## src/rtl/bus_arbiter_2m8s.sv

```systemverilog
// bus_arbiter_2m8s
// Two-master / eight-slave bus controller. Arbitrates bus ownership between
// M0 and M1 (alternating priority on ties), muxes the granted master's
// address / write-enable / write-data onto the shared slave bus, decodes the
// top three address bits into a one-hot slave select, and registers the
// read-mux select that steers the external 8:1 read-data mux back to the
// masters.
//
// Optional feature: define BUS_HOLD_LIMIT_EN to bound a master's tenure to
// HOLD_MAX consecutive grant cycles whenever the other master is waiting.
//
// Ports:
//   clk, reset          clock (rising edge), synchronous active-high reset
//   m0_* / m1_*         per-master req, wr, addr, write data (dout)
//   m0_grant, m1_grant  bus ownership
//   s_addr, s_wr, s_din shared slave bus
//   s_sel               one-hot slave select
//   m_rsel, rd_valid    registered read-mux select and read-data valid
module bus_arbiter_2m8s #(
  parameter int ADDR_W   = 16,
  parameter int HOLD_MAX = 16
) (
  input  logic              clk,
  input  logic              reset,
  input  logic              m0_req,
  input  logic              m0_wr,
  input  logic [ADDR_W-1:0] m0_addr,
  input  logic [31:0]       m0_dout,
  input  logic              m1_req,
  input  logic              m1_wr,
  input  logic [ADDR_W-1:0] m1_addr,
  input  logic [31:0]       m1_dout,
  output logic              m0_grant,
  output logic              m1_grant,
  output logic [ADDR_W-1:0] s_addr,
  output logic              s_wr,
  output logic [31:0]       s_din,
  output logic [7:0]        s_sel,
  output logic [2:0]        m_rsel,
  output logic              rd_valid
);

  typedef enum logic [1:0] {IDLE = 2'd0, GNT0 = 2'd1, GNT1 = 2'd2} state_t;

  state_t     r_state, w_next;
  logic       r_last_gnt;   // 0 = M0 had the bus last, 1 = M1
  logic [2:0] r_rsel;
  logic       r_rd_valid;
  logic       w_greq;       // granted master still requesting
  logic       w_mwr;        // granted master's raw write flag
  logic [2:0] w_idx;
  logic       w_hold_exp;   // current owner must yield if the other waits

`ifdef BUS_HOLD_LIMIT_EN
  localparam int CW = $clog2(HOLD_MAX) + 1;
  logic [CW-1:0] r_hold_cnt;
  assign w_hold_exp = (r_hold_cnt == CW'(HOLD_MAX - 1));
`else
  assign w_hold_exp = 1'b0;
`endif

  // Next-state: a waiting master takes over directly from the other grant
  // state (no IDLE bubble) once the owner drops req or its tenure expires.
  always_comb begin
    w_next = r_state;
    case (r_state)
      IDLE: begin
        if (m0_req && m1_req) w_next = r_last_gnt ? GNT0 : GNT1;
        else if (m0_req)      w_next = GNT0;
        else if (m1_req)      w_next = GNT1;
      end
      GNT0: begin
        if (m1_req && (!m0_req || w_hold_exp)) w_next = GNT1;
        else if (!m0_req)                      w_next = IDLE;
      end
      GNT1: begin
        if (m0_req && (!m1_req || w_hold_exp)) w_next = GNT0;
        else if (!m1_req)                      w_next = IDLE;
      end
      default: w_next = IDLE;
    endcase
  end

  // Bus mux and decode, purely from the registered state.
  always_comb begin
    s_addr = '0;
    s_din  = '0;
    w_mwr  = 1'b0;
    w_greq = 1'b0;
    case (r_state)
      GNT0: begin s_addr = m0_addr; s_din = m0_dout; w_mwr = m0_wr; w_greq = m0_req; end
      GNT1: begin s_addr = m1_addr; s_din = m1_dout; w_mwr = m1_wr; w_greq = m1_req; end
      default: ;
    endcase
  end

  assign w_idx    = s_addr[ADDR_W-1 -: 3];
  assign s_sel    = w_greq ? (8'b1 << w_idx) : 8'h00;
  // A write strobe without a select would be meaningless to the slaves.
  assign s_wr     = w_mwr & w_greq;
  assign m0_grant = (r_state == GNT0);
  assign m1_grant = (r_state == GNT1);
  assign m_rsel   = r_rsel;
  assign rd_valid = r_rd_valid;

  always_ff @(posedge clk) begin
    if (reset) begin
      r_state    <= IDLE;
      r_last_gnt <= 1'b1;
      r_rsel     <= 3'd0;
      r_rd_valid <= 1'b0;
    end else begin
      r_state <= w_next;
      if (w_next == GNT0 && r_state != GNT0) r_last_gnt <= 1'b0;
      if (w_next == GNT1 && r_state != GNT1) r_last_gnt <= 1'b1;
      // Read data shows up at the mux one cycle after the select cycle;
      // m_rsel holds between reads so the mux output stays stable.
      if (w_greq && !w_mwr) begin
        r_rsel     <= w_idx;
        r_rd_valid <= 1'b1;
      end else begin
        r_rd_valid <= 1'b0;
      end
    end
  end

`ifdef BUS_HOLD_LIMIT_EN
  // Saturates at HOLD_MAX-1 so a long uncontended tenure yields as soon as
  // the other master asks.
  always_ff @(posedge clk) begin
    if (reset) begin
      r_hold_cnt <= '0;
    end else if (w_next != r_state && w_next != IDLE) begin
      r_hold_cnt <= '0;
    end else if (r_state != IDLE && !w_hold_exp) begin
      r_hold_cnt <= r_hold_cnt + 1'b1;
    end
  end
`endif

endmodule

```

## config.mk

```make
export PLATFORM = asap7
export DESIGN_NAME = bus_arbiter_2m8s
export DESIGN_NICKNAME = d
export VERILOG_FILES = /design/src/rtl/bus_arbiter_2m8s.sv
export SDC_FILE = /design/constraint.sdc
export NUM_CORES = 1
export LEC_CHECK = 0
export BUFFER_PORTS_ARGS = -buffer_cell BUFx2_ASAP7_75t_R
export CAP_MARGIN = 20
export CORE_ASPECT_RATIO = 1.1
export CORE_UTILIZATION = 34
export CORNER = TC
export CTS_CLUSTER_DIAMETER = 40
export DETAILED_ROUTE_END_ITERATION = 8
export PLACE_DENSITY = 0.87
export SETUP_SLACK_MARGIN = 10.0
export SLEW_MARGIN = 20
export SYNTH_ARGS = -nofsm -noshare
export SYNTH_HDL_FRONTEND = slang
export SYNTH_SLANG_ARGS = --single-unit
```

## constraint.sdc

```tcl
# times in ps, capacitances in fF
create_clock -name clk -period 400 [get_ports clk]
set_input_delay 40 -clock clk [delete_from_list [all_inputs] [get_ports clk]]
set_output_delay 40 -clock clk [all_outputs]
set_load 2 [all_outputs]
```

Word level (Yosys, flattened, before mapping). Index checks and enable logic that the tools add are counted.

Bits in registers: 7. Input bits: 102. Word-level logic and storage cells: 38. Output and inout bits: 63.

Muxes and demuxes: 15. Reduce and logical (&&, ||, !) cells: 11. Shift operators: 1. Equal/unequal tests: 6. Bitwise operators: 1.

Operator list (number): $pmux 32 s2 (1); $pmux 16 s2 (1); $mux 2 (8); $mux 8 (1); $shl 1x3->8 const A (1); $logic_and 1x1->1 (6); $pmux 2 s3 (1); $eq 2x1->1 const B (2); $eq 2x2->1 const B (2); $pmux 1 s2 (2); $logic_not 1->1 (3); $logic_not 2->1 (1); $ne 2x1->1 const B (1); $ne 2x2->1 const B (1); $reduce_or 2->1 (1); $and 1x1->1 (1); $mux 1 (1).

Longest topological paths before layout. Gate-level depths: netlist (run 1).

Depth in word-level cells: 7. Gate-level depth with buffers: 6. Gate-level depth less buffers: 5.

Worst setup path before layout (run 1). OpenSTA, ideal clock, no wires.

Kind: flip-flop to output port. Start: register r_state[1]. End: output s_addr[0]. Arrival: 196.9 ps. Cell stages (with the launch flop): 7. Path buffers: 3. Path slack: 163.1 ps. Data required time: 360.0 ps. Cell sequence: DFFHQNx1 -> BUFx6f -> INVx5 -> AND2x2 -> BUFx3 -> BUFx2 -> AO22x1.

Cells in the longest elaborated chain, start to end: 2. Elaborated cells between the ends (all ways): 3. Classes of those cells: eq/ne (2); mux (1).

RTL lines: start, declared (line 45) `state_t r_state, w_next;`; start signal, assigned (line 113) `r_state <= w_next;`; $eq 2x2->1 / $eq 2x1->1 (equally long branches) (line 90) `case (r_state)`; $pmux 16 s2 * (line 90); end, declared (line 35) `output logic [ADDR_W-1:0] s_addr,`.

Every way passes the cells marked *; elsewhere a longest branch is shown, timed or not.

Final worst setup path (run 1).
Start: register r_state[1]. End: output s_din[0].

Cells in the longest elaborated chain, start to end: 2. Elaborated cells between the ends (all ways): 3. Classes of those cells: eq/ne (2); mux (1).

RTL lines: $eq 2x2->1 / $eq 2x1->1 (equally long branches) (line 90); $pmux 32 s2 * (line 90); end, declared (line 37) `output logic [31:0] s_din,`.

Marked as above.

==> results.yml, run 1 <==
logic_synthesis:
  synthCells: 118
  yosysTopAreaCell: "AO22x1"
  syn_avg_cell_area_um2: 0.118
  ys_types: 23
  ys_ff_latch: 7
  syn-num-nets: 220
  yosysMostFrequentCell: "AO22x1"
  ys_seq_area_frac: 0.146
  yosys-top-cells-area: "AO22x1, DFFHQNx1, AND3x1"
  synthFlopType: "DFFHQNx1"
  synth_top_area_share: 0.433
  async_flop_share: 0
  yosys-top-cells-count: "AO22x1, AND3x1, BUFx2, INVx1"
  yosys_warnings: 1
  syn_area_um2: 13.9
sta:
  slew_headroom: 0.748
  rsz0062_at_grt: "false"
  worst_pin_slew_ps: 80.7
  fin_tns_setup_ps: 0
  final_max_slew_viol_count: 0
  report.final.setup_viol: 0
  fin_crit_ps: 340
  clock_skew_ps: 1.81
  setup_ws_ps: 60.2
  finalCritPeriodShare: 0.850
  hold_viol: 0
  fmax_mhz: 2940
worst_setup_path:
  cp_num_cells: 5
  critPathCaptureType: "primary output"
  path_buf_inv: 3
  cpMaxStageDelayCell: "DFFHQNx1"
  arrival_ps: 300
  critPathLaunchType: "register"
  cp_data_required_time_ps: 360
  crit_path_max_fanout: 34
  slowest_delay_ps: 82
  cp_cell_sequence: "INVx5 > AND2x2 > BUFx3 > AO22x1 > BUFx2"
  reg2regPathDepth: 5
  startpoint: "r_state[1]$_SDFF_PP0_"
  critPathTopFamily: "buffers and inverters"
  critPathKind: "register to primary output"
  r2r-start: "r_state[1]$_SDFF_PP0_"
detailed_routing:
  routedWlPerCell_um: 1.90
  avgViaCountPerCell: 6.22
  first_pass_iters: 3
  drt-initial-drc-count: 61
  drc: 0
  routed-via-count: 2015
  wl_m3_um: 241
  drt_wl_total_um: 615
  wl_m4_um: 115
  m2Wirelength_um: 180
  ant_nets: 0
cts:
  cts_tree: "done"
  cts.reportedPaths.clkPinSlew_ps: 14
  clock_latency_ps: 37
  ctsHtreeMaxLevel: 1
  postCtsHoldBufs: 0
  cts_resized: 0
  clock_sinks: 7
  root_buffer: "BUFx2"
  post_cts.repair.setup_buffers: 0
  clock_path_buffers: 2
  numCtsBuffers: 3
floorplan:
  die_y_um: 8.71
  rows: 24
  dieArea_um2: 70.6
  initial_core_util: 0.356
  core_area_um2: 39.2
  io_pins: 165
  chipWidth_um: 8.10
global_routing:
  grt_pass1_wl_um: 945
  first_global_vias: 1908
  grt_max_degree: 35
  gr-total-overflow: 0
  track_usage: 0.104
pwr:
  p_leak_uw: 0.0239
  power_uw: 101
  p_per_area_nw_per_um2: 3790
  ir_worst_vdd_uv: 850
min_path:
  hp-class: "input pin to register"
  min_from: "reset"
  whs_path_depth: 2
finish:
  fillers: 213
  drive_gt1_frac: 0.670
  fin_nets: 379
  final_area_um2: 26.7
  synthToLayoutAreaGrowth_pct: 91.7
  diodes: 0
flow_run:
  cap_violations: 0
place:
  port_buffers: 164
  post-place-ws_ps: 106
  place.gp.congestion: 0.581
  placed_cell_area_um2: 26.4
  hpwl_um: 543
run_status:
  status: "complete, no violations"
## worst register-to-register path: cells and delay by family (launching register included)
family	cells	stage delay (ps)
AO/OA/AOI/OAI	2	88
buffers and inverters	2	67
flip-flops	1	84
AND/OR/NAND/NOR	1	43
## cells by family after synthesis
| family | after synthesis | synth area share |
|---|---|---|
| compound gates | 62 | 0.575 |
| simple gates | 25 | 0.159 |
| buf+inv | 24 | 0.119 |
| flops | 7 | 0.146 |
## cells in the final DEF, fill, tap and decap left out, drive strengths merged, types with 3 or more instances in the layout
cell type,count
AND2,7
AND3,12
AO21,3
AO22,46
AO32,3
BUF,170
DFFHQN,7
INV,12
## stage by stage
| stage | instances | util | hold WS [ps] |
|---|---|---|---|
| final | 324 | 0.682 | 18.6 |
| after CTS | 324 | 0.682 | 18.0 |
| after detailed placement | 320 | 0.674 | 59.7 |
| after global placement | 320 | 0.674 | 60.2 |
| after global routing | 324 | 0.682 | 16.8 |
| after floorplan | 118 | - | 35.7 |
## final cells by class
class,count,area [µm²],area share
Timing Repair Buffer,166,12.1,0.454
Inverter,12,0.627,0.0235
Clock buffer,4,0.292,0.0109
Tap cell,48,1.40,0.0524
Multi-Input combinational cell,87,10.2,0.383
Sequential cell,7,2.04,0.0764
## state kept, by name (all words and copies together), names as in the netlist
register,cells
m_rsel,3
r_state,2
r_last_gnt,1
rd_valid,1
## path summary, 6_finish.rpt
check	to	slack [ps]
setup / recovery	s_din[0]	60
hold / removal	m_rsel[0]$_SDFFE_PP0P_	19
setup reg to reg	m_rsel[2]$_SDFFE_PP0P_	113
hold reg to reg	m_rsel[1]$_SDFFE_PP0P_	76
## report_power, final
group / switching [µW] / internal, µW
clock network: 7.32 / 10.0
registers: 1.86 / 22.5
logic: 26.4 / 33.3
## routing by layer
layer	share of wire	track usage
M7	0	0
M6	0	0
M5	0.13	0.0682
M4	0.19	0.0752
M3	0.39	0.180
M2	0.29	0.194
Note: power is estimated with default switching activity, not from simulation.
==> run 2, diff against run 1 <==
- CORE_UTILIZATION: 34 -> 32
- PLACE_DENSITY: 0.87 -> 0.83
- clock period: 400 -> 350 ps (I/O delays scaled with it)
==> run 2 against run 1 <==
  * First-iteration DRC count decreased by 59%
  * Sequential share of layout area rose by 0.075 points
  * Setup slack got worse by 39 ps
  * Wire length decreased by 2.1%
  * Combinational power increased by 14%
  * Via count fell by 1.3%
  * Design area is 0.44% higher
  * Core utilization fell by 4.7 points
  * Final cell count grew 0.62%
==> results.yml, run 2 (synthesized netlist as in run 1, its figures left out) <==
detailed_routing:
  m2Wirelength_um: 184
  avgViaCountPerCell: 6.10
  first_pass_iters: 3
  wl_m4_um: 115
  drc: 0
  drt_wl_total_um: 602
  drt-initial-drc-count: 25
  routed-via-count: 1988
  wl_m3_um: 219
  routedWlPerCell_um: 1.85
  ant_nets: 0
  top_layer: "M5"
finish:
  final_cell_mix: "BUFx2, AO22x1, AND3x1"
  fin_nets: 379
  fillers: 233
  largest_reg_flops: 3
  final_cells: 326
  synthToLayoutAreaGrowth_pct: 92.6
  final_common_cell: "BUFx2"
  post-route-util: 0.635
  diodes: 0
  drive_gt1_frac: 0.678
global_routing:
  gr-total-overflow: 0
  track_usage: 0.0957
  first_global_vias: 2000
  grt_pass1_wl_um: 902
  grt_max_degree: 30
cts:
  root_buffer: "BUFx2"
  clock_sinks: 7
  clock_latency_ps: 37
  ctsHtreeMaxLevel: 1
  cts_tree: "done"
  numCtsBuffers: 3
  postCtsHoldBufs: 0
  clock_path_buffers: 2
  cts.reportedPaths.clkPinSlew_ps: 15
sta:
  rsz0062_at_grt: "true"
  setup_ws_ps: 21.0
  clock_skew_ps: 1.97
  worst_pin_slew_ps: 71.7
  fin_crit_ps: 329
  fin_tns_setup_ps: 0
  fmax_mhz: 3040
  hold_viol: 0
  report.final.setup_viol: 0
  hold_ws_ps: 14.3
  finalCritPeriodShare: 0.940
  slew_headroom: 0.776
  final_max_slew_viol_count: 0
min_path:
  hp-class: "input pin to register"
pwr:
  p_leak_uw: 0.0240
  ir_worst_vdd_uv: 1190
  p_per_area_nw_per_um2: 4320
place:
  hpwl_um: 531
  post-place-ws_ps: 53.4
  port_buffers: 164
  place.gp.congestion: 0.549
  place_inst: 322
floorplan:
  dieArea_um2: 74.0
  rows: 25
  die_y_um: 8.92
  initial_core_util: 0.330
  core_area_um2: 42.3
  io_pins: 165
  chipWidth_um: 8.29
worst_setup_path:
  critPathCaptureType: "primary output"
  critPathKind: "register to primary output"
  arrival_ps: 294
  cp_cell_sequence: "INVx5 > AND2x2 > AOI22x1 > INVx2 > AND3x1 > BUFx2"
  cp_data_required_time_ps: 315
  slowest_delay_ps: 80
  cpMaxStageDelayCell: "DFFHQNx2"
  crit_path_max_fanout: 22
  critPathLaunchType: "register"
flow_run:
  cap_violations: 0
run_status:
  status: "complete, no violations"
run 2: cell count changes in the layout (fill, tap and decap cells not counted):
| cell | delta |
|---|---|
| BUFx3 | -1 |
| DFFHQNx1 | -2 |
| BUFx4f | +1 |
| DFFHQNx2 | +2 |
run 2: metrics by stage:
step           power, µW  instance area, µm²
6_report             116                26.8
4_1_cts              116                26.8
3_3_place_gp        96.4                26.5
5_1_grt              120                26.8
2_1_floorplan       62.5                13.9
3_5_place_dp        96.8                26.5
run 2: what timing repair did:
item                       CTS  global route
resized for setup            0             3
setup endpoints to repair    0            36
setup buffers                0             0
run 2: path summary, 6_finish.rpt:
path / startpoint / endpoint / slack [ps] / cells after the start
worst max-delay path: r_state[1]$_SDFF_PP0_ / s_sel[7] / 21 / 6
worst min-delay path: reset / m_rsel[1]$_SDFFE_PP0P_ / 14 / 2
worst max register to register: r_state[1]$_SDFF_PP0_ / m_rsel[2]$_SDFFE_PP0P_ / 78 / 5
worst min register to register: m_rsel[1]$_SDFFE_PP0P_ / m_rsel[1]$_SDFFE_PP0P_ / 76 / 2
run 2: final cells by class:
class / instances / area (µm²) / share of cell area
timing repair buffer: 166 / 12.2 / 0.453
inverter: 12 / 0.627 / 0.0234
sequential: 7 / 2.07 / 0.0771
clock buffer: 4 / 0.292 / 0.0109
multi-input combinational: 87 / 10.2 / 0.381
tap: 50 / 1.46 / 0.0543
run 2: critical path, delay by kind of cell (launching register included):
family          cells  cell delay, ps
buf+inv             3              64
compound gates      1              34
flops               1              80
simple gates        2              76
run 2: where the power goes:
part           internal [µW]  switching (µW)  leakage, µW  total (µW)
Combinational           38.1            30.1       0.0221        68.3
Sequential              25.8            2.06      0.00166        27.9
Clock                   11.5            8.26     0.000273        19.7
Total                   75.4            40.5       0.0240         116
run 2: per-layer routing:
layer,vias up,GRT usage
M7,-,0
M1,784,-
M3,219,0.168
M5,0,0.0548
M2,905,0.185
M6,0,0
M4,80,0.0673
==> run 3, diff against run 2 <==
- PLACE_DENSITY: 0.83 -> 0.84
- clock period: 350 -> 352 ps (I/O delays scaled with it)
==> run 3 against run 2 <==
  * Die area unchanged
  * Global-route usage increased by 0.14 points
  * Critical path type unchanged
  * Final cell count unchanged
  * Highest routed layer unchanged
  * Sequential power about the same
  * Combinational power increased by 1%
  * First-iteration DRC count decreased by 12%
  * Clock skew decreased by 0.068 ps
  * Worst hold slack got worse by 0.42 ps
  * Power increased by 1.0%
  * Sequential share of layout area about the same
  * Design area increased by 0.54%
  * Clock power increased by 3%
==> results.yml, run 3 (synthesized netlist as in run 1, its figures left out) <==
finish:
  diodes: 0
  fin_nets: 379
  largest_reg_flops: 3
  synthToLayoutAreaGrowth_pct: 93.6
  fillers: 233
  drive_gt1_frac: 0.678
  final_common_cell: "BUFx2"
  final_cell_mix: "BUFx2, AO22x1, AND3x1"
worst_setup_path:
  critPathKind: "register to primary output"
  ff2ff_setup_slack_ps: 103
  cpMostUsedCell: "INVx2"
  arrival_ps: 293
  cp_cell_sequence: "INVx2 > AND2x2 > AOI22x1 > INVx2 > AND3x1 > BUFx2"
  slowest_delay_ps: 79
  reg2regPathDepth: 5
  cp_data_required_time_ps: 317
  path_buf_inv: 3
  critPathLaunchType: "register"
  r2r-start: "r_state[1]$_SDFF_PP0_"
  cpMaxStageDelayCell: "DFFHQNx2"
  crit_path_max_fanout: 21
  critPathCaptureType: "primary output"
  r2r-end: "m_rsel[2]$_SDFFE_PP0P_"
  critPathTopFamily: "flip-flops"
global_routing:
  gr-total-overflow: 0
  track_usage: 0.0971
  grt_pass1_wl_um: 913
  grt_max_degree: 31
  first_global_vias: 1966
cts:
  numCtsBuffers: 3
  clock_latency_ps: 38
  ctsHtreeMaxLevel: 1
  post_cts.repair.setup_buffers: 0
  cts_tree: "done"
  root_buffer: "BUFx2"
  cts.reportedPaths.clkPinSlew_ps: 15
  clock_path_buffers: 2
  clock_sinks: 7
detailed_routing:
  first_pass_iters: 4
  m2Wirelength_um: 187
  ant_nets: 0
  drt-initial-drc-count: 22
  drc: 0
  avgViaCountPerCell: 6.25
  routedWlPerCell_um: 1.92
  routed-via-count: 2036
  drt_wl_total_um: 625
  wl_m3_um: 234
  wl_m4_um: 131
pwr:
  ir_worst_vdd_uv: 904
  p_per_area_nw_per_um2: 4340
  p_leak_uw: 0.0244
floorplan:
  initial_core_util: 0.330
  chipWidth_um: 8.29
  rows: 25
  dieArea_um2: 74.0
  io_pins: 165
  core_area_um2: 42.3
  die_y_um: 8.92
sta:
  report.final.setup_viol: 0
  rsz0062_at_grt: "false"
  fin_tns_setup_ps: 0
  finalCritPeriodShare: 0.931
  final_max_slew_viol_count: 0
  clock_skew_ps: 1.90
  slew_headroom: 0.789
  hold_ws_ps: 13.9
  fmax_mhz: 3050
  hold_viol: 0
  fin_crit_ps: 328
  worst_pin_slew_ps: 67.4
place:
  place.gp.congestion: 0.557
  port_buffers: 164
  hpwl_um: 547
min_path:
  min_to: "m_rsel[1]$_SDFFE_PP0P_"
  min_from: "reset"
  whs_path_depth: 2
  hp-class: "input pin to register"
flow_run:
  cap_violations: 0
run_status:
  status: "complete, no violations"
-- run 3: cell types whose count changed in the layout (fill, tap and decap cells not counted) --
cell	before	now
AND2x4	0	1
BUFx6f	0	2
BUFx4f	1	0
BUFx3	1	0
AND2x2	7	6
-- run 3: what timing repair did --
| action | CTS | global route |
|---|---|---|
| hold endpoints to repair | 0 | 0 |
| resized for setup | 1 | 2 |
| endpoints found under the setup margin | 6 | 6 |
| pin swaps | 0 | 2 |
| hold buffers | 0 | 0 |
-- run 3: routing by layer --
| layer | track usage | up-vias | part of all wire |
|---|---|---|---|
| M7 | 0 | - | 0 |
| M6 | 0 | 0 | 0 |
| M5 | 0.0530 | 0 | 0.12 |
| M4 | 0.0753 | 85 | 0.21 |
| M3 | 0.167 | 221 | 0.37 |
| M2 | 0.187 | 946 | 0.30 |
| M1 | - | 784 | - |
-- run 3: final cells by class --
cell class | count | area (µm²) | area share
Timing Repair Buffer | 166 | 12.2 | 0.454
Multi-Input combinational cell | 87 | 10.3 | 0.381
Sequential cell | 7 | 2.07 | 0.0767
Tap cell | 50 | 1.46 | 0.0540
Inverter | 12 | 0.627 | 0.0232
Clock buffer | 4 | 0.292 | 0.0108
-- run 3: worst register-to-register path: cells and delay by family, from the launching register on --
family | cells | stage delay, ps
buf+inv | 2 | 53
flops | 1 | 76
simple gates | 1 | 34
compound gates | 2 | 82
-- run 3: report_power, final --
part	switching, µW	internal [µW]	total (µW)
Combinational	30.5	38.4	69.0
Clock	8.91	11.4	20.3
Sequential	2.10	25.6	27.7
-- run 3: worst max-delay path by stage --
| stage | startpoint | to | cells past startpoint |
|---|---|---|---|
| after floorplan | r_state[1]$_SDFF_PP0_ | s_addr[0] | 6 |
| after global placement | r_state[1]$_SDFF_PP0_ | s_sel[1] | 6 |
| after detailed placement | r_state[1]$_SDFF_PP0_ | s_sel[3] | 6 |
| after global routing | r_state[0]$_SDFF_PP0_ | s_sel[3] | 6 |
| final | r_state[0]$_SDFF_PP0_ | s_sel[2] | 6 |
| after CTS | r_state[1]$_SDFF_PP0_ | s_sel[3] | 6 |
-- run 3: through the flow --
step | area (µm²) | utilization | total power [µW] | instances | worst slack [ps]
floorplan | 13.9 | - | 62.1 | 118 | 120
global placement | 26.6 | 0.629 | 96.6 | 322 | 55.4
detailed placement | 26.6 | 0.629 | 97.1 | 322 | 51.1
CTS | 26.9 | 0.637 | 117 | 326 | 13.0
global route | 27.0 | 0.638 | 121 | 326 | 10.8
finish | 27.0 | 0.638 | 117 | 326 | 24.2
